This run uses the ASAP7 PDK with modified .lib files. The gates' delay, capacitance and power values were changed, so the results differ from those of the original ASAP7. The other PDK files (.lef, .gds, wire RC) are unchanged.

<file path="config.mk">
export PLATFORM = asap7
export DESIGN_NAME = output_arb
export DESIGN_NICKNAME = d
export VERILOG_FILES = /design/src/rtl/acc_axi_pkg.sv /design/src/rtl/rr_arbiter.sv /design/src/rtl/output_arb.sv
export SDC_FILE = /design/constraint.sdc
export NUM_CORES = 1
export LEC_CHECK = 0
export ABC_CLOCK_PERIOD_IN_PS = 440
export BUFFER_PORTS_ARGS = -buffer_cell BUFx4_ASAP7_75t_R
export CORE_MARGIN = 1
export CORE_UTILIZATION = 33
export CORNER = TC
export CTS_CLUSTER_DIAMETER = 15
export DETAILED_ROUTE_END_ITERATION = 12
export PLACE_DENSITY = 0.67
export SYNTH_ARGS = -nofsm -noshare
export SYNTH_HDL_FRONTEND = slang
export SYNTH_SLANG_ARGS = --single-unit
export TC_NLDM_LIB_FILES = /design/modified/asap7sc7p5t_AO_RVT_TT_nldm_211120.lib /design/modified/asap7sc7p5t_INVBUF_RVT_TT_nldm_220122.lib /design/modified/asap7sc7p5t_OA_RVT_TT_nldm_211120.lib /design/modified/asap7sc7p5t_SIMPLE_RVT_TT_nldm_211120.lib /design/modified/asap7sc7p5t_SEQ_RVT_TT_nldm_220123.lib
</file>
<file path="constraint.sdc">
# times in ps, capacitances in fF
create_clock -name aclk -period 440 [get_ports aclk]
set_input_delay 66 -clock aclk [delete_from_list [all_inputs] [get_ports aclk]]
set_output_delay 66 -clock aclk [all_outputs]
set_load 0.5 [all_outputs]
</file>
<file path="src/rtl/acc_axi_pkg.sv">
// Shared AXI write-side types and helpers for the accelerator output path.
package acc_axi_pkg;

    typedef enum logic [2:0] {Idle, Addr, Data, Resp, Post} state_t;

    localparam logic [1:0] OKAY   = 2'b00;
    localparam logic [1:0] SLVERR = 2'b10;

    // Address bits covered by one burst of ntfr 64-bit beats.
    function automatic int unsigned nb_bits(input int unsigned ntfr);
        return $clog2(ntfr * 8);
    endfunction

endpackage

</file>
<file path="src/rtl/rr_arbiter.sv">
// Combinational round-robin search: first set request strictly after ptr, wrapping.
module rr_arbiter #(
    parameter int unsigned Np = 1,
    parameter int unsigned Pw = (Np > 1) ? $clog2(Np) : 1
) (
    input  logic [Np-1:0] req,
    input  logic [Pw-1:0] ptr,
    output logic [Pw-1:0] grant,
    output logic          any
);

    always_comb begin
        grant = '0;
        any   = 1'b0;
        for (int unsigned i = 1; i <= Np; i++) begin
            if (!any && req[(32'(ptr) + i) % Np]) begin
                any   = 1'b1;
                grant = Pw'((32'(ptr) + i) % Np);
            end
        end
    end

endmodule

</file>
<file path="src/rtl/output_arb.sv">
// Round-robin sharing of one AXI write master among Np output requesters;
// one fixed-length burst per grant, next grant only after the write response.
module output_arb
    import acc_axi_pkg::*;
#(
    parameter int unsigned Np    = 1,
    parameter int unsigned Ntfr  = 64,
    parameter bit          debug = 1'b0
) (
    input  logic             aclk,
    input  logic             arst_n,
    input  logic [Np-1:0]    wreq,
    input  logic [Np*24-1:0] wadr,
    input  logic [Np*64-1:0] wdata,
    output logic [Np-1:0]    wack,
    output logic [Np-1:0]    wdone,
    input  logic [31:0]      baseadr,
    output logic             err,
    output logic [39:0]      awaddr,
    output logic [7:0]       awlen,
    output logic             awvalid,
    input  logic             awready,
    output logic [63:0]      wr_data,
    output logic             wvalid,
    output logic             wlast,
    input  logic             wready,
    input  logic             bvalid,
    input  logic [1:0]       bresp,
    output logic             bready
);

    localparam int unsigned Nb = nb_bits(Ntfr);
    localparam int unsigned Cw = $clog2(Ntfr);
    localparam int unsigned Pw = (Np > 1) ? $clog2(Np) : 1;

    state_t        state, state_nxt;
    logic [Pw-1:0] ch, ptr, gnt;
    logic          any_req;
    logic [Cw-1:0] cnt;
    logic [23:0]   sel_adr;
    logic [39:0]   gnt_addr;
    logic          w_hs;

    rr_arbiter #(.Np(Np), .Pw(Pw)) u_rr (
        .req   (wreq),
        .ptr   (ptr),
        .grant (gnt),
        .any   (any_req)
    );

    always_comb begin
        sel_adr         = wadr[gnt*24 +: 24];
        sel_adr[Nb-1:0] = '0;
        gnt_addr        = 40'(sel_adr) + 40'(baseadr);
    end

    // Channel valids and the done pulse are decodes of the registered state,
    // so they switch on the same edges as explicitly registered flags would.
    assign awvalid = (state == Addr);
    assign wvalid  = (state == Data);
    assign bready  = (state == Resp);
    assign awlen   = 8'(Ntfr - 1);
    assign wr_data = wdata[ch*64 +: 64];
    assign w_hs    = wvalid & wready;
    assign wlast   = wvalid & (cnt == Cw'(Ntfr - 1));

    always_comb begin
        wack  = '0;
        wdone = '0;
        for (int unsigned i = 0; i < Np; i++) begin
            wack[i]  = w_hs && (32'(ch) == i);
            wdone[i] = (state == Post) && (32'(ch) == i);
        end
    end

    always_comb begin
        state_nxt = state;
        unique case (state)
            Idle:    if (any_req)       state_nxt = Addr;
            Addr:    if (awready)       state_nxt = Data;
            Data:    if (w_hs && wlast) state_nxt = Resp;
            Resp:    if (bvalid)        state_nxt = Post;
            Post:                       state_nxt = Idle;
            default:                    state_nxt = Idle;
        endcase
    end

    always_ff @(posedge aclk) begin
        if (!arst_n) begin
            state  <= Idle;
            ch     <= '0;
            ptr    <= Pw'(Np - 1);
            cnt    <= '0;
            awaddr <= '0;
            err    <= 1'b0;
        end else begin
            state <= state_nxt;
            if (state == Idle && any_req) begin
                ch     <= gnt;
                awaddr <= gnt_addr;
            end
            // Power-of-two burst length: the counter wraps to 0 on the last beat.
            if (w_hs)
                cnt <= cnt + 1'b1;
            if (state == Resp && bvalid) begin
                ptr <= ch;
                if (bresp != OKAY)
                    err <= 1'b1;
            end
            if (debug && bvalid && state != Resp)
                err <= 1'b1;
        end
    end

endmodule

</file>
<file path="asap7_excerpts/config.mk">
# Some lines of asap7/config.mk
# The design's config.mk overrides what is set with ?=.
export DONT_USE_CELLS          = *x1p*_ASAP7* *xp*_ASAP7*
export DONT_USE_CELLS          += SDF* ICG*
export MIN_ROUTING_LAYER       ?= M2
export MIN_CLK_ROUTING_LAYER   ?= M4
export MAX_ROUTING_LAYER       ?= M7
</file>
<file path="asap7_excerpts/tech.lef">
# Some lines of asap7/lef/asap7_tech_1x_201209.lef
LAYER M1
  TYPE ROUTING ;
  DIRECTION VERTICAL ;
  PITCH 0.036 ;
  WIDTH 0.018 ;
END M1
LAYER M2
  TYPE ROUTING ;
  DIRECTION HORIZONTAL ;
  WIDTH 0.018 ;
  PITCH 0.045 0.036 ;
END M2
LAYER M3
  TYPE ROUTING ;
  DIRECTION VERTICAL ;
  PITCH 0.036 ;
  WIDTH 0.018 ;
END M3
LAYER M4
  TYPE ROUTING ;
  DIRECTION HORIZONTAL ;
  PITCH 0.048 ;
  WIDTH 0.024 ;
END M4
LAYER M5
  TYPE ROUTING ;
  DIRECTION VERTICAL ;
  PITCH 0.048 ;
  WIDTH 0.024 ;
END M5
LAYER M6
  TYPE ROUTING ;
  DIRECTION HORIZONTAL ;
  PITCH 0.064 ;
  WIDTH 0.032 ;
END M6
LAYER M7
  TYPE ROUTING ;
  DIRECTION VERTICAL ;
  PITCH 0.064 ;
  WIDTH 0.032 ;
  TYPE ROUTING ;
  DIRECTION VERTICAL ;
END M7
# Some lines of asap7/lef/asap7sc7p5t_28_R_1x_220121a.lef
SITE asap7sc7p5t
  CLASS CORE ;
  SIZE 0.054 BY 0.270 ;
END asap7sc7p5t
</file>
<file path="asap7_excerpts/setRC.tcl">
# Some lines of asap7/setRC.tcl
# kohm/um and fF/um, for estimates until the routed wires are extracted.
set_layer_rc -layer M2 -resistance 4.62311E-02 -capacitance 1.84542E-01
set_layer_rc -layer M3 -resistance 3.63251E-02 -capacitance 1.53955E-01
set_layer_rc -layer M4 -resistance 2.03083E-02 -capacitance 1.89434E-01
set_layer_rc -layer M5 -resistance 1.93005E-02 -capacitance 1.71593E-01
set_layer_rc -layer M6 -resistance 1.18619E-02 -capacitance 1.76146E-01
set_layer_rc -layer M7 -resistance 1.25311E-02 -capacitance 1.47030E-01
set_wire_rc -signal -resistance 3.23151E-02 -capacitance 1.73323E-01
set_wire_rc -clock -resistance 5.13971E-02 -capacitance 1.44549E-01
</file>
<file path="asap7_excerpts/modified/cells.lib">
/* Modified .lib (not the original ASAP7 values) */
/* An excerpt, not the whole library; the values are the modified ones that the flow read. It holds,
   for a selection of cell families, the type with the most total area after synthesis of the first
   run. It also covers part of the worst setup path after synthesis of the first run. Delay tables
   are given for some arcs of that path, cut to the rows and columns near its slews and loads. Where
   several tables fit an arc's edges, the slowest sets its delay; tables that set no delay on this
   path are left out. Further tables are examples, with their first few index points only. All files
   have the units and conditions of the first. Everything else is left out. */
/* /design/modified/asap7sc7p5t_AO_RVT_TT_nldm_211120.lib (modified) */
library (asap7sc7p5t_AO_RVT_TT_nldm_211120) {
  delay_model : table_lookup;
  capacitive_load_unit (1,ff);
  leakage_power_unit : "1pW";
  time_unit : "1ps";
  voltage_unit : "1V";
  input_threshold_pct_fall : 50;
  input_threshold_pct_rise : 50;
  nom_voltage : 0.7;
  output_threshold_pct_fall : 50;
  output_threshold_pct_rise : 50;
  slew_lower_threshold_pct_fall : 10;
  slew_lower_threshold_pct_rise : 10;
  slew_upper_threshold_pct_fall : 90;
  slew_upper_threshold_pct_rise : 90;
  lu_table_template (delay_template_7x7_x1) {
    variable_1 : input_net_transition;
    variable_2 : total_output_net_capacitance;
  }
  cell (AO211x2_ASAP7_75t_R) {
    area : 0.23328;
    pin (Y) {
      direction : output;
      function : "(A1 * A2) + (B) + (C)";
      timing () {
        related_pin : "A2";
        timing_sense : positive_unate;
        timing_type : combinational;
        cell_rise (delay_template_7x7_x1) {
          index_1 ("20, 40");
          index_2 ("2.88, 5.76");
          values ( \
            "48.9349, 58.4964", \
            "55.4852, 65.0363" \
          );
        }
      }
    }
    pin (A1) {
      direction : input;
      capacitance : 1.19414;
    }
    pin (A2) {
      direction : input;
      capacitance : 1.12515;
    }
    pin (B) {
      direction : input;
      capacitance : 1.08258;
    }
    pin (C) {
      direction : input;
      capacitance : 1.13503;
    }
  }
  cell (AO21x1_ASAP7_75t_R) {
    area : 0.08748;
    leakage_power () {
      value : 105.56;
    }
    pin (Y) {
      direction : output;
      function : "(A1 * A2) + (B)";
    }
    pin (A1) {
      direction : input;
      capacitance : 0.733953;
    }
    pin (A2) {
      direction : input;
      capacitance : 0.752426;
    }
    pin (B) {
      direction : input;
      capacitance : 0.753373;
    }
  }
}
/* /design/modified/asap7sc7p5t_INVBUF_RVT_TT_nldm_220122.lib (modified) */
library (asap7sc7p5t_INVBUF_RVT_TT_nldm_211120) {
  lu_table_template (delay_template_7x7_x1) {
    variable_1 : input_net_transition;
    variable_2 : total_output_net_capacitance;
  }
  power_lut_template (power_template_7x7_x1) {
    variable_1 : input_transition_time;
    variable_2 : total_output_net_capacitance;
  }
  cell (BUFx2_ASAP7_75t_R) {
    area : 0.0729;
    leakage_power () {
      value : 182.811;
    }
    pin (Y) {
      direction : output;
      function : "A";
      timing () {
        related_pin : "A";
        timing_sense : positive_unate;
        timing_type : combinational;
        cell_rise (delay_template_7x7_x1) {
          index_1 ("5, 10");
          index_2 ("1.44, 2.88");
          values ( \
            "31.7073, 37.9152", \
            "35.0357, 41.1131" \
          );
        }
      }
      internal_power () {
        related_pin : "A";
        rise_power (power_template_7x7_x1) {
          index_1 ("5, 10");
          index_2 ("1.44, 2.88");
          values ( \
            "0.152938, 0.160252", \
            "0.14973, 0.156437" \
          );
        }
      }
    }
    pin (A) {
      direction : input;
      capacitance : 0.528936;
    }
  }
  cell (INVx1_ASAP7_75t_R) {
    area : 0.04374;
    leakage_power () {
      value : 45.5313;
    }
    pin (Y) {
      direction : output;
      function : "!A";
      timing () {
        related_pin : "A";
        timing_sense : negative_unate;
        timing_type : combinational;
        cell_rise (delay_template_7x7_x1) {
          index_1 ("5, 10, 20");
          index_2 ("0.72, 1.44");
          values ( \
            "7.04529, 10.0381", \
            "8.87335, 11.8482", \
            "11.8251, 15.574" \
          );
        }
      }
    }
    pin (A) {
      direction : input;
      capacitance : 0.576533;
    }
  }
}
/* /design/modified/asap7sc7p5t_OA_RVT_TT_nldm_211120.lib (modified) */
library (asap7sc7p5t_OA_RVT_TT_nldm_211120) {
  lu_table_template (delay_template_7x7_x1) {
    variable_1 : input_net_transition;
    variable_2 : total_output_net_capacitance;
  }
  power_lut_template (power_template_7x7_x1) {
    variable_1 : input_transition_time;
    variable_2 : total_output_net_capacitance;
  }
  cell (OA211x2_ASAP7_75t_R) {
    area : 0.11664;
    leakage_power () {
      value : 134.679;
    }
    pin (Y) {
      direction : output;
      function : "(A1 * B * C) + (A2 * B * C)";
      timing () {
        related_pin : "A1";
        timing_sense : positive_unate;
        timing_type : combinational;
        cell_rise (delay_template_7x7_x1) {
          index_1 ("5, 10");
          index_2 ("1.44, 2.88");
          values ( \
            "29.1751, 33.8182", \
            "30.7377, 35.3866" \
          );
        }
      }
      internal_power () {
        related_pin : "C";
        when : "(!A1 * A2 * B)";
        rise_power (power_template_7x7_x1) {
          index_1 ("5, 10, 20");
          index_2 ("1.44, 2.88, 5.76");
          values ( \
            "0.169679, 0.175253, 0.182374", \
            "0.167902, 0.173601, 0.181211", \
            "0.166636, 0.171898, 0.179051" \
          );
        }
      }
    }
    pin (A1) {
      direction : input;
      capacitance : 0.551544;
    }
    pin (A2) {
      direction : input;
      capacitance : 0.584106;
    }
    pin (B) {
      direction : input;
      capacitance : 0.445008;
    }
    pin (C) {
      direction : input;
      capacitance : 0.457033;
    }
  }
}
/* /design/modified/asap7sc7p5t_SIMPLE_RVT_TT_nldm_211120.lib (modified) */
library (asap7sc7p5t_SIMPLE_RVT_TT_nldm_211120) {
  lu_table_template (delay_template_7x7_x1) {
    variable_1 : input_net_transition;
    variable_2 : total_output_net_capacitance;
  }
  cell (AND2x2_ASAP7_75t_R) {
    area : 0.08748;
    leakage_power () {
      value : 137.803;
    }
    pin (Y) {
      direction : output;
      function : "(A * B)";
    }
    pin (A) {
      direction : input;
      capacitance : 0.608991;
    }
    pin (B) {
      direction : input;
      capacitance : 0.663166;
    }
  }
  cell (AND4x1_ASAP7_75t_R) {
    area : 0.10206;
    pin (Y) {
      direction : output;
      function : "(A * B * C * D)";
      timing () {
        related_pin : "B";
        timing_sense : positive_unate;
        timing_type : combinational;
        cell_rise (delay_template_7x7_x1) {
          index_1 ("20, 40, 80");
          index_2 ("0.72, 1.44");
          values ( \
            "37.1826, 42.1152", \
            "42.4061, 47.3967", \
            "50.029, 55.1372" \
          );
        }
      }
    }
    pin (A) {
      direction : input;
      capacitance : 0.749221;
    }
    pin (B) {
      direction : input;
      capacitance : 0.696176;
    }
    pin (C) {
      direction : input;
      capacitance : 0.692123;
    }
    pin (D) {
      direction : input;
      capacitance : 0.715402;
    }
  }
  cell (AND5x2_ASAP7_75t_R) {
    area : 0.2916;
    pin (Y) {
      direction : output;
      function : "(A * B * C * D * E)";
      timing () {
        related_pin : "D";
        timing_sense : positive_unate;
        timing_type : combinational;
        cell_rise (delay_template_7x7_x1) {
          index_1 ("20, 40, 80, 160");
          index_2 ("5.76, 11.52");
          values ( \
            "62.8482, 78.4594", \
            "67.0808, 82.7005", \
            "73.4733, 89.3732", \
            "82.4971, 98.5782" \
          );
        }
      }
    }
    pin (A) {
      direction : input;
      capacitance : 1.25674;
    }
    pin (B) {
      direction : input;
      capacitance : 1.1957;
    }
    pin (C) {
      direction : input;
      capacitance : 1.23205;
    }
    pin (D) {
      direction : input;
      capacitance : 1.194;
    }
    pin (E) {
      direction : input;
      capacitance : 1.17802;
    }
  }
  cell (MAJx2_ASAP7_75t_R) {
    area : 0.13122;
    leakage_power () {
      value : 222.204;
    }
    pin (Y) {
      direction : output;
      function : "(A * B) + (A * C) + (B * C)";
      timing () {
        related_pin : "A";
        timing_sense : positive_unate;
        timing_type : combinational;
        cell_rise (delay_template_7x7_x1) {
          index_1 ("5, 10");
          index_2 ("1.44, 2.88");
          values ( \
            "21.8065, 25.676", \
            "23.2909, 27.1527" \
          );
        }
      }
    }
    pin (A) {
      direction : input;
      capacitance : 0.65738;
    }
    pin (B) {
      direction : input;
      capacitance : 1.24048;
    }
    pin (C) {
      direction : input;
      capacitance : 1.05491;
    }
  }
  cell (NAND2x1_ASAP7_75t_R) {
    area : 0.08748;
    leakage_power () {
      value : 80.2872;
    }
    pin (Y) {
      direction : output;
      function : "(!A) + (!B)";
      timing () {
        related_pin : "A";
        timing_sense : negative_unate;
        timing_type : combinational;
        cell_rise (delay_template_7x7_x1) {
          index_1 ("5, 10, 20");
          index_2 ("0.72, 1.44");
          values ( \
            "11.311, 14.542", \
            "13.1808, 16.5179", \
            "17.1683, 20.4424" \
          );
        }
      }
    }
    pin (A) {
      direction : input;
      capacitance : 0.861459;
    }
    pin (B) {
      direction : input;
      capacitance : 0.861588;
    }
  }
  cell (NOR2x1_ASAP7_75t_R) {
    area : 0.08748;
    leakage_power () {
      value : 63.1884;
    }
    pin (Y) {
      direction : output;
      function : "(!A * !B)";
      timing () {
        related_pin : "A";
        timing_sense : negative_unate;
        timing_type : combinational;
        cell_rise (delay_template_7x7_x1) {
          index_1 ("5, 10");
          index_2 ("0.72, 1.44");
          values ( \
            "16.903, 22.0127", \
            "19.6414, 24.7915" \
          );
        }
      }
    }
    pin (A) {
      direction : input;
      capacitance : 1.11151;
    }
    pin (B) {
      direction : input;
      capacitance : 1.12907;
    }
  }
  cell (OR2x2_ASAP7_75t_R) {
    area : 0.08748;
    leakage_power () {
      value : 207.257;
    }
    pin (Y) {
      direction : output;
      function : "(A) + (B)";
      timing () {
        related_pin : "A";
        timing_sense : positive_unate;
        timing_type : combinational;
        cell_rise (delay_template_7x7_x1) {
          index_1 ("5, 10");
          index_2 ("1.44, 2.88, 5.76");
          values ( \
            "24.1102, 28.5065, 36.371", \
            "26.4091, 30.8262, 38.6943" \
          );
        }
      }
    }
    pin (A) {
      direction : input;
      capacitance : 0.562456;
    }
    pin (B) {
      direction : input;
      capacitance : 0.578048;
    }
  }
  cell (TIEHIx1_ASAP7_75t_R) {
    area : 0.04374;
    leakage_power () {
      value : 1.11358;
    }
    pin (H) {
      direction : output;
      function : "1";
    }
  }
  cell (XOR2x1_ASAP7_75t_R) {
    area : 0.17496;
    pin (Y) {
      direction : output;
      function : "(A * !B) + (!A * B)";
      timing () {
        related_pin : "B";
        timing_sense : positive_unate;
        timing_type : combinational;
        when : "!A";
        cell_rise (delay_template_7x7_x1) {
          index_1 ("20, 40, 80");
          index_2 ("0.72, 1.44");
          values ( \
            "31.8851, 36.0803", \
            "37.911, 42.1061", \
            "46.22, 50.508" \
          );
        }
      }
    }
    pin (A) {
      direction : input;
      capacitance : 1.95951;
    }
    pin (B) {
      direction : input;
      capacitance : 1.96413;
    }
  }
  cell (XOR2x2_ASAP7_75t_R) {
    area : 0.16038;
    leakage_power () {
      value : 203.401;
    }
    pin (Y) {
      direction : output;
      function : "(A * !B) + (!A * B)";
    }
    pin (A) {
      direction : input;
      capacitance : 1.18788;
    }
    pin (B) {
      direction : input;
      capacitance : 1.25392;
    }
  }
}
/* /design/modified/asap7sc7p5t_SEQ_RVT_TT_nldm_220123.lib (modified) */
library (asap7sc7p5t_SEQ_RVT_TT_nldm_220123) {
  lu_table_template (delay_template_7x7) {
    variable_1 : input_net_transition;
    variable_2 : total_output_net_capacitance;
  }
  power_lut_template (passive_power_template_7x1) {
    variable_1 : input_transition_time;
  }
  cell (DFFHQNx1_ASAP7_75t_R) {
    area : 0.2916;
    leakage_power () {
      value : 165.411;
    }
    pin (QN) {
      direction : output;
      function : "IQN";
      timing () {
        related_pin : "CLK";
        timing_sense : non_unate;
        timing_type : rising_edge;
        cell_rise (delay_template_7x7) {
          index_1 ("5, 10, 20");
          index_2 ("0.72, 1.44");
          values ( \
            "48.2922, 53.3113", \
            "50.0696, 55.0944", \
            "53.4257, 58.4519" \
          );
        }
      }
    }
    pin (CLK) {
      direction : input;
      capacitance : 0.417768;
      internal_power () {
        when : "(!D * !QN)";
        fall_power (passive_power_template_7x1) {
          index_1 ("5, 10, 20");
          values ( \
            "0.74025, 0.735822, 0.728213" \
          );
        }
      }
    }
    pin (D) {
      direction : input;
      capacitance : 0.491763;
    }
    ff (IQN,IQNN) {
      clocked_on : "CLK";
      next_state : "!D";
    }
  }
}
</file>
The following results are with the modified .lib, not the original.
# Cells and area after synthesis of the first run, for the excerpt's cell types
synth_cell_usage:
  columns: ["lib_cell", "count", "total_area_um2"]
  rows:
  - ["DFFHQNx1", 43, 12.539]
  - ["BUFx2", 89, 6.488]
  - ["OA211x2", 29, 3.383]
  - ["XOR2x2", 20, 3.208]
  - ["AND2x2", 26, 2.274]
  - ["INVx1", 45, 1.968]
  - ["NAND2x1", 20, 1.750]
  - ["AO21x1", 18, 1.575]
  - ["OR2x2", 16, 1.400]
  - ["MAJx2", 6, 0.787]
  - ["AO211x2", 3, 0.700]
  - ["XOR2x1", 4, 0.700]
  - ["AND4x1", 6, 0.612]
  - ["NOR2x1", 4, 0.350]
  - ["AND5x2", 1, 0.292]
  - ["TIEHIx1", 1, 0.044]
  - ["types not in the excerpt (23)", 92, 10.600]
  - ["total", 423, 48.668]

# Cell delays on the worst setup path before layout of the first run
# No wires, ideal clock.
synth_path_start:
  path_type: "input to register"
  input_arrival_ps: 66.0
synth_arcs:
  columns: ["lib_cell", "pins", "edges", "input_slew_ps", "fanout", "load_fF", "cell_delay_ps"]
  rows:
  - ["XOR2x2", "B -> Y", "fall -> rise", 0.0, 4, 3.19, 50.5]
  - ["AND4x1", "B -> Y", "rise -> rise", 28.8, 1, 1.12, 42.2]
  - ["AO211x2", "A2 -> Y", "rise -> rise", 22.5, 5, 4.55, 55.3]
  - ["AO221x2", "B2 -> Y", "rise -> rise", 38.0, 7, 5.45, 66.1]
  - ["AND5x2", "D -> Y", "rise -> rise", 46.3, 1, 1.96, 57.8]
  - ["XOR2x1", "B -> Y", "rise -> rise", 23.1, 1, 0.75, 33.0]
  - ["AO21x2", "A2 -> Y", "rise -> rise", 22.0, 1, 0.49, 33.1]
synth_capture:
  arrival_ps: 403.9
  required_time_ps: 419.1
  path_slack_ps: 15.2

The following results are with the modified .lib, not the original.
==> results_dict.tcl, run 1 <==
set metrics [dict create \
    finalCritPeriodShare 0.956 \
    crit_arrival_ps 355 \
    hold_path_class "input pin to flop" \
    p_sw_uw 156 \
    fin_nets 621 \
    critPathMaxStageDelay_ps 72 \
    drv_slew 0 \
    cts_hold_buf 0 \
    min_period_ps 421 \
    vias 3582 \
    critPathLaunchType "flop" \
    rsz0062_at_grt "no" \
    synth_common_cells "BUFx2 (89), INVx1 (45), DFFHQNx1 (43)" \
    stdcell_area_um2 59.4 \
    syn-cell-area_um2 48.7 \
    synth-async-reset-ratio 0 \
    placed_area_um2 58.7 \
    fin_util 0.414 \
    cp.required_ps 374 \
    dp_slack_ps -39.5 \
    rr_endpoint "cnt[5]" \
    htreeDepth 2 \
    syn-mean-instance-area_um2 0.115 \
    synth_cell_types 39 \
    cts_num_sinks 43 \
    route.detailed.wl_per_inst_um 1.66 \
    pin_count 247 \
    regToRegStartpoint "state[2]" \
    cts_made_buffers 5 \
    finalPower_uw 538 \
    grt_max_degree 46 \
    fin_ws_ps 19.4 \
    grt-ovfl-total 0 \
    r2r_slack_ps 51 \
    path_max_fanout 4 \
    leakagePower_uw 0.0568 \
    p_clk_frac 0.102 \
    cp_cell_sequence "OR4x1 -> NOR3x1 -> AND2x2 -> BUFx4" \
    gp_congestion 0.528 \
    path_buf_inv 1 \
    yosysWarnings 1 \
    drt-initial-drc-count 79 \
    dp.cells 572 \
    worstSetupPathType "flop to primary output" \
    cts_setup_buffers 0 \
    peakVddDrop_mv 1.54 \
    vias_per_cell 6.18 \
    cts_resized 0 \
    p_int_uw 382 \
    ff2ff_path_depth 6 \
    core_area_um2 144 \
    postSynthCellCount 423 \
    worst_pin_slew_ps 163 \
    clk_pin_slew_ps 43 \
    grt_pass1_wl_mm 1.55 \
    cp-endpoint "wlast" \
    ys_seq_area_frac 0.258 \
    dr.pass1.iters 3 \
    yosys-top-cells-area "DFFHQNx1 (26%), BUFx2 (13%), OA211x2 (7.0%)" \
    insertion_delay_ps 110 \
    die_area_um2 200 \
    crit_family "simple AND/OR/NAND/NOR gates" \
    synth-seq-cells 43 \
    skew_ps 5.75 \
    seqPwrFrac 0.430 \
    finalSetupViolCount 0 \
    crit_path_end_kind "primary output" \
    syn2layout_area_growth_pct 22.1 \
    critPathSlowestCell "DFFHQNx1" \
    cts_buffer_depth 2 \
    startpoint "cnt[3]" \
    cp_num_cells 4 \
    port_buffers 94 \
    final_antenna_net_count 0 \
    grt_pass1_vias 3539 \
    power.share.switching 0.291 \
    start_util 0.339 \
    ys.flop_type "DFFHQNx1" \
    final_cells 580 \
    grtUsageTotal 0.0593 \
    layout-drive-gt1-share 0.591 \
    wirelength_um 965 \
    cts_tree "done" \
    die_h_um 14.1 \
    place_hpwl_um 796 \
    worst_slew_margin_rel 0.491 \
    p_per_area_nw_per_um2 9050 \
    status "completed" \
    drc 0 \
    cap_violations 0 \
    synth_top_area_frac 0.258 \
    hold_viol 0 \
    cts-root-buf "BUFx4" \
    fmax_ghz 2.38 \
    yosys.area.top_type "DFFHQNx1" \
    die_w_um 14.1 \
    synth.most_common_cell "BUFx2" \
    rows 44 \
    combPwrFrac 0.469 \
    num_antenna_cells 0 \
]
-- power by group through the flow --
| stage | clock network, uW | logic, uW | registers [uW] |
|---|---|---|---|
| after detailed placement | 0 | 254 | 239 |
| after CTS | 57.0 | 255 | 231 |
| final | 54.8 | 252 | 231 |
| after floorplan | 0 | 179 | 234 |
| after global placement | 0 | 253 | 239 |
| after global routing | 60.4 | 266 | 233 |
-- registers in the layout (all words and copies together), names as in the netlist --
name,flops
awaddr,33
cnt,6
state,3
err,1
-- layout by cell type, fill, tap and decap left out, types with 3 or more instances in the layout --
| master | netlist | routed |
|---|---|---|
| BUFx4 | 0 | 99 |
| INVx1 | 45 | 45 |
| BUFx3 | 0 | 44 |
| DFFHQNx1 | 43 | 43 |
| OA211x2 | 29 | 29 |
| AND2x2 | 26 | 26 |
| NAND2x1 | 20 | 20 |
| XOR2x2 | 20 | 20 |
| OA21x2 | 19 | 19 |
| AND3x1 | 18 | 18 |
| AO21x1 | 18 | 18 |
| OR2x2 | 16 | 16 |
| OR3x1 | 10 | 10 |
| TIELOx1 | 1 | 9 |
| XNOR2x2 | 8 | 8 |
| MAJx2 | 6 | 6 |
| AND4x1 | 6 | 6 |
| TIEHIx1 | 1 | 6 |
| NOR2x1 | 4 | 4 |
| XOR2x1 | 4 | 4 |
| OAI21x1 | 4 | 4 |
| AOI21x1 | 4 | 4 |
| AND4x2 | 4 | 4 |
| BUFx6f | 1 | 4 |
| AO211x2 | 3 | 3 |
| MAJx3 | 3 | 3 |
| AO32x1 | 3 | 3 |
-- worst min path at each step --
| stage | from | end | slack (ps) | depth (start not counted) |
|---|---|---|---|---|
| floorplan | err | err | 71 | 2 |
| CTS | baseadr[30] | awaddr[30] | 21 | 3 |
| finish | baseadr[30] | awaddr[30] | 25 | 3 |
| global route | baseadr[30] | awaddr[30] | 19 | 3 |
| detailed placement | cnt[4] | cnt[4] | 74 | 2 |
| global placement | err | err | 73 | 2 |
-- per-stage QoR --
stage	setup TNS (ps)	hold WS (ps)
3_5_place_dp	-258	73.9
4_1_cts	0	20.8
3_3_place_gp	-228	72.6
6_report	0	25.3
5_1_grt	0	19.1
2_1_floorplan	0	71.1
-- routing by layer --
layer / track usage / wire, um / vias to the layer above
M7: 0 / 0 / -
M5: 0.0364 / 96 / 24
M1: - / - / 1445
M6: 0.00360 / 3 / 0
M3: 0.116 / 432 / 192
M4: 0.0256 / 101 / 164
M2: 0.112 / 331 / 1757
-- cell type report --
class | instances | area, um2
repair buffers | 142 | 14.0
clock inverters | 1 | 0.0729
clock buffers | 6 | 0.583
inverters | 45 | 1.97
fillers | 752 | 84.3
well taps | 88 | 2.57
tie cells | 15 | 0.656
flip-flops and latches | 43 | 12.5
multi-input cells | 240 | 27.0
-- cell families (layout without fill, tap and decap cells) --
kind of cell | count (synthesis) | after routing | share of synthesized area
other | 2 | 15 | 0.00180
AOI/OAI and AO/OA | 87 | 87 | 0.207
adders and majority gates | 10 | 10 | 0.0294
buffers and inverters | 138 | 194 | 0.185
and+or+nand+nor | 111 | 111 | 0.213
xor gates and xnor gates | 32 | 32 | 0.107
DFF | 43 | 43 | 0.258
-- worst reg2reg max path, stage delays in order, from the launching register on --
cell,delay [ps]
DFFHQNx1,89
AND3x1,58
NAND2x1,24
OR3x1,59
OR4x1,65
XOR2x2,56
AND2x2,24
Note: power is estimated with default switching activity, not from simulation.
==> run 2, diff against run 1 <==
Settings changed: CTS_BUF_LIST from default to BUFx16f_ASAP7_75t_R, TNS_END_PERCENT from default to 30.
The following results are with the modified .lib, not the original.
==> results_dict.tcl, run 2 (same netlist as run 1, synthesis figures left out) <==
set metrics [dict create \
    crit_path_end_kind "flop" \
    cp.required_ps 511 \
    leakagePower_uw 0.0591 \
    worstHoldStart "baseadr[30]" \
    num_antenna_cells 0 \
    busiest_layer "M3" \
    htreeDepth 2 \
    route.detailed.wl_per_inst_um 1.67 \
    cp_cell_sequence "BUFx4 -> XOR2x2 -> BUFx3 -> AND4x1 -> AND2x2 -> AO32x1 -> OR3x1 -> NOR3x1 -> OR3x1" \
    m2_usage 0.112 \
    vias_per_cell 6.19 \
    cts_setup_buffers 0 \
    drv_slew 0 \
    die_w_um 14.1 \
    cap_violations 0 \
    final_cell_mix "BUFx4 (94), INVx1 (46), DFFHQNx1 (43), BUFx3 (43), OA211x2 (29)" \
    min_path_cells 3 \
    cts_resized 0 \
    critPathLaunchType "input pin" \
    cts_tree "done" \
    cts_hold_buf 0 \
    crit_arrival_ps 470 \
    final_common_cell "BUFx4" \
    r2r_slack_ps 58 \
    min_period_ps 398 \
    start_util 0.339 \
    cts_buffer_depth 2 \
    largest_register_ff_count 33 \
    largest-register "awaddr" \
    path_max_fanout 4 \
    rsz0062_at_grt "no" \
    insertion_delay_ps 78 \
    rr_endpoint "cnt[5]" \
    vias 3586 \
    pin_count 247 \
    reg_top3 "awaddr: 33 flops, cnt: 6 flops, state: 3 flops" \
    die_h_um 14.1 \
    cts_num_sinks 43 \
    worstSetupPathType "input pin to flop" \
    core_area_um2 144 \
    rows 44 \
    holdPathEnd "awaddr[30]" \
    status "completed" \
    dr.pass1.iters 3 \
    hold_path_class "input pin to flop" \
    ff2ff_path_depth 6 \
    grt_max_degree 46 \
    fmax_ghz 2.51 \
    grtUsageTotal 0.0597 \
    cts-root-buf "BUFx16f" \
    clk_pin_slew_ps 19 \
    path_buf_inv 2 \
    die_area_um2 200 \
    syn2layout_area_growth_pct 24.1 \
    finalSetupViolCount 0 \
    cts_made_buffers 5 \
    wirelength_um 968 \
    layout-drive-gt1-share 0.589 \
    crit_top_cell "OR3x1" \
    final_antenna_net_count 0 \
    critPathSlowestCell "XOR2x2" \
    p_per_area_nw_per_um2 9880 \
    place_hpwl_um 796 \
    use_m4 0.0262 \
    dp_slack_ps -39.5 \
    peakVddDrop_mv 2.26 \
    grt-ovfl-total 0 \
    whs_ps 63.1 \
    grt_pass1_wl_mm 1.56 \
    fin_nets 620 \
    gp_congestion 0.528 \
    drt-initial-drc-count 69 \
    worst_pin_slew_ps 166 \
    finalCritPeriodShare 0.906 \
    finalPower_uw 597 \
    drc 0 \
    critPathMaxStageDelay_ps 59 \
    skew_ps 3.42 \
    crit_family "simple AND/OR/NAND/NOR gates" \
    hold_viol 0 \
    worst_slew_margin_rel 0.481 \
    fin_ws_ps 41.5 \
    regToRegStartpoint "state[2]" \
    m3_usage 0.116 \
    stdcell_area_um2 60.4 \
    grt_pass1_vias 3560 \
    placed_area_um2 58.7 \
    port_buffers 94 \
]
run 2: cell types whose count changed in the layout (fill, tap and decap cells not counted):
cell	change
BUFx2	-1
BUFx3	-1
BUFx4	-5
INVx1	+1
BUFx16f	+5
run 2: worst max-delay path by stage:
stage               slack (ps)  cells past startpoint         from    endpoint
CTS                         45                      9  baseadr[21]  awaddr[27]
detailed placement         -39                      8  baseadr[20]  awaddr[30]
global route                33                      9  baseadr[21]  awaddr[27]
floorplan                   15                      7  baseadr[14]  awaddr[30]
global placement           -37                      8  baseadr[20]  awaddr[30]
finish                      42                      9  baseadr[21]  awaddr[27]
run 2: layout make-up:
class	instances	area [um2]
clock inverter	2	0.117
inverter	45	1.97
timing repair buffer	141	13.9
tie	15	0.656
multi-input combinational	240	27.0
sequential	43	12.5
tap	88	2.57
clock buffer	5	1.60
fill	749	83.3
run 2: report_power, final:
group / leakage, uW / switching (uW) / internal [uW]
sequential: 0.00695 / 14.8 / 218
clock: 0.00352 / 42.2 / 69.8
combinational: 0.0486 / 108 / 144
run 2: routing by layer:
metal / routed length (um) / up-vias
M7: 0 / -
M3: 435 / 185
M2: 335 / 1769
M4: 98 / 165
M5: 96 / 24
M1: - / 1443
M6: 3 / 0
run 2: per-stage QoR:
| stage | std cells | setup TNS, ps | utilization |
|---|---|---|---|
| 2_1_floorplan | 436 | 0 | - |
| 3_3_place_gp | 572 | -228 | 0.408 |
| 3_5_place_dp | 572 | -258 | 0.408 |
| 4_1_cts | 579 | 0 | 0.420 |
| 5_1_grt | 579 | 0 | 0.420 |
| 6_report | 579 | 0 | 0.420 |
run 2: worst min-delay path, cell delays in order:
cell,delay [ps]
BUFx4,40
XOR2x1,16
AO21x2,34
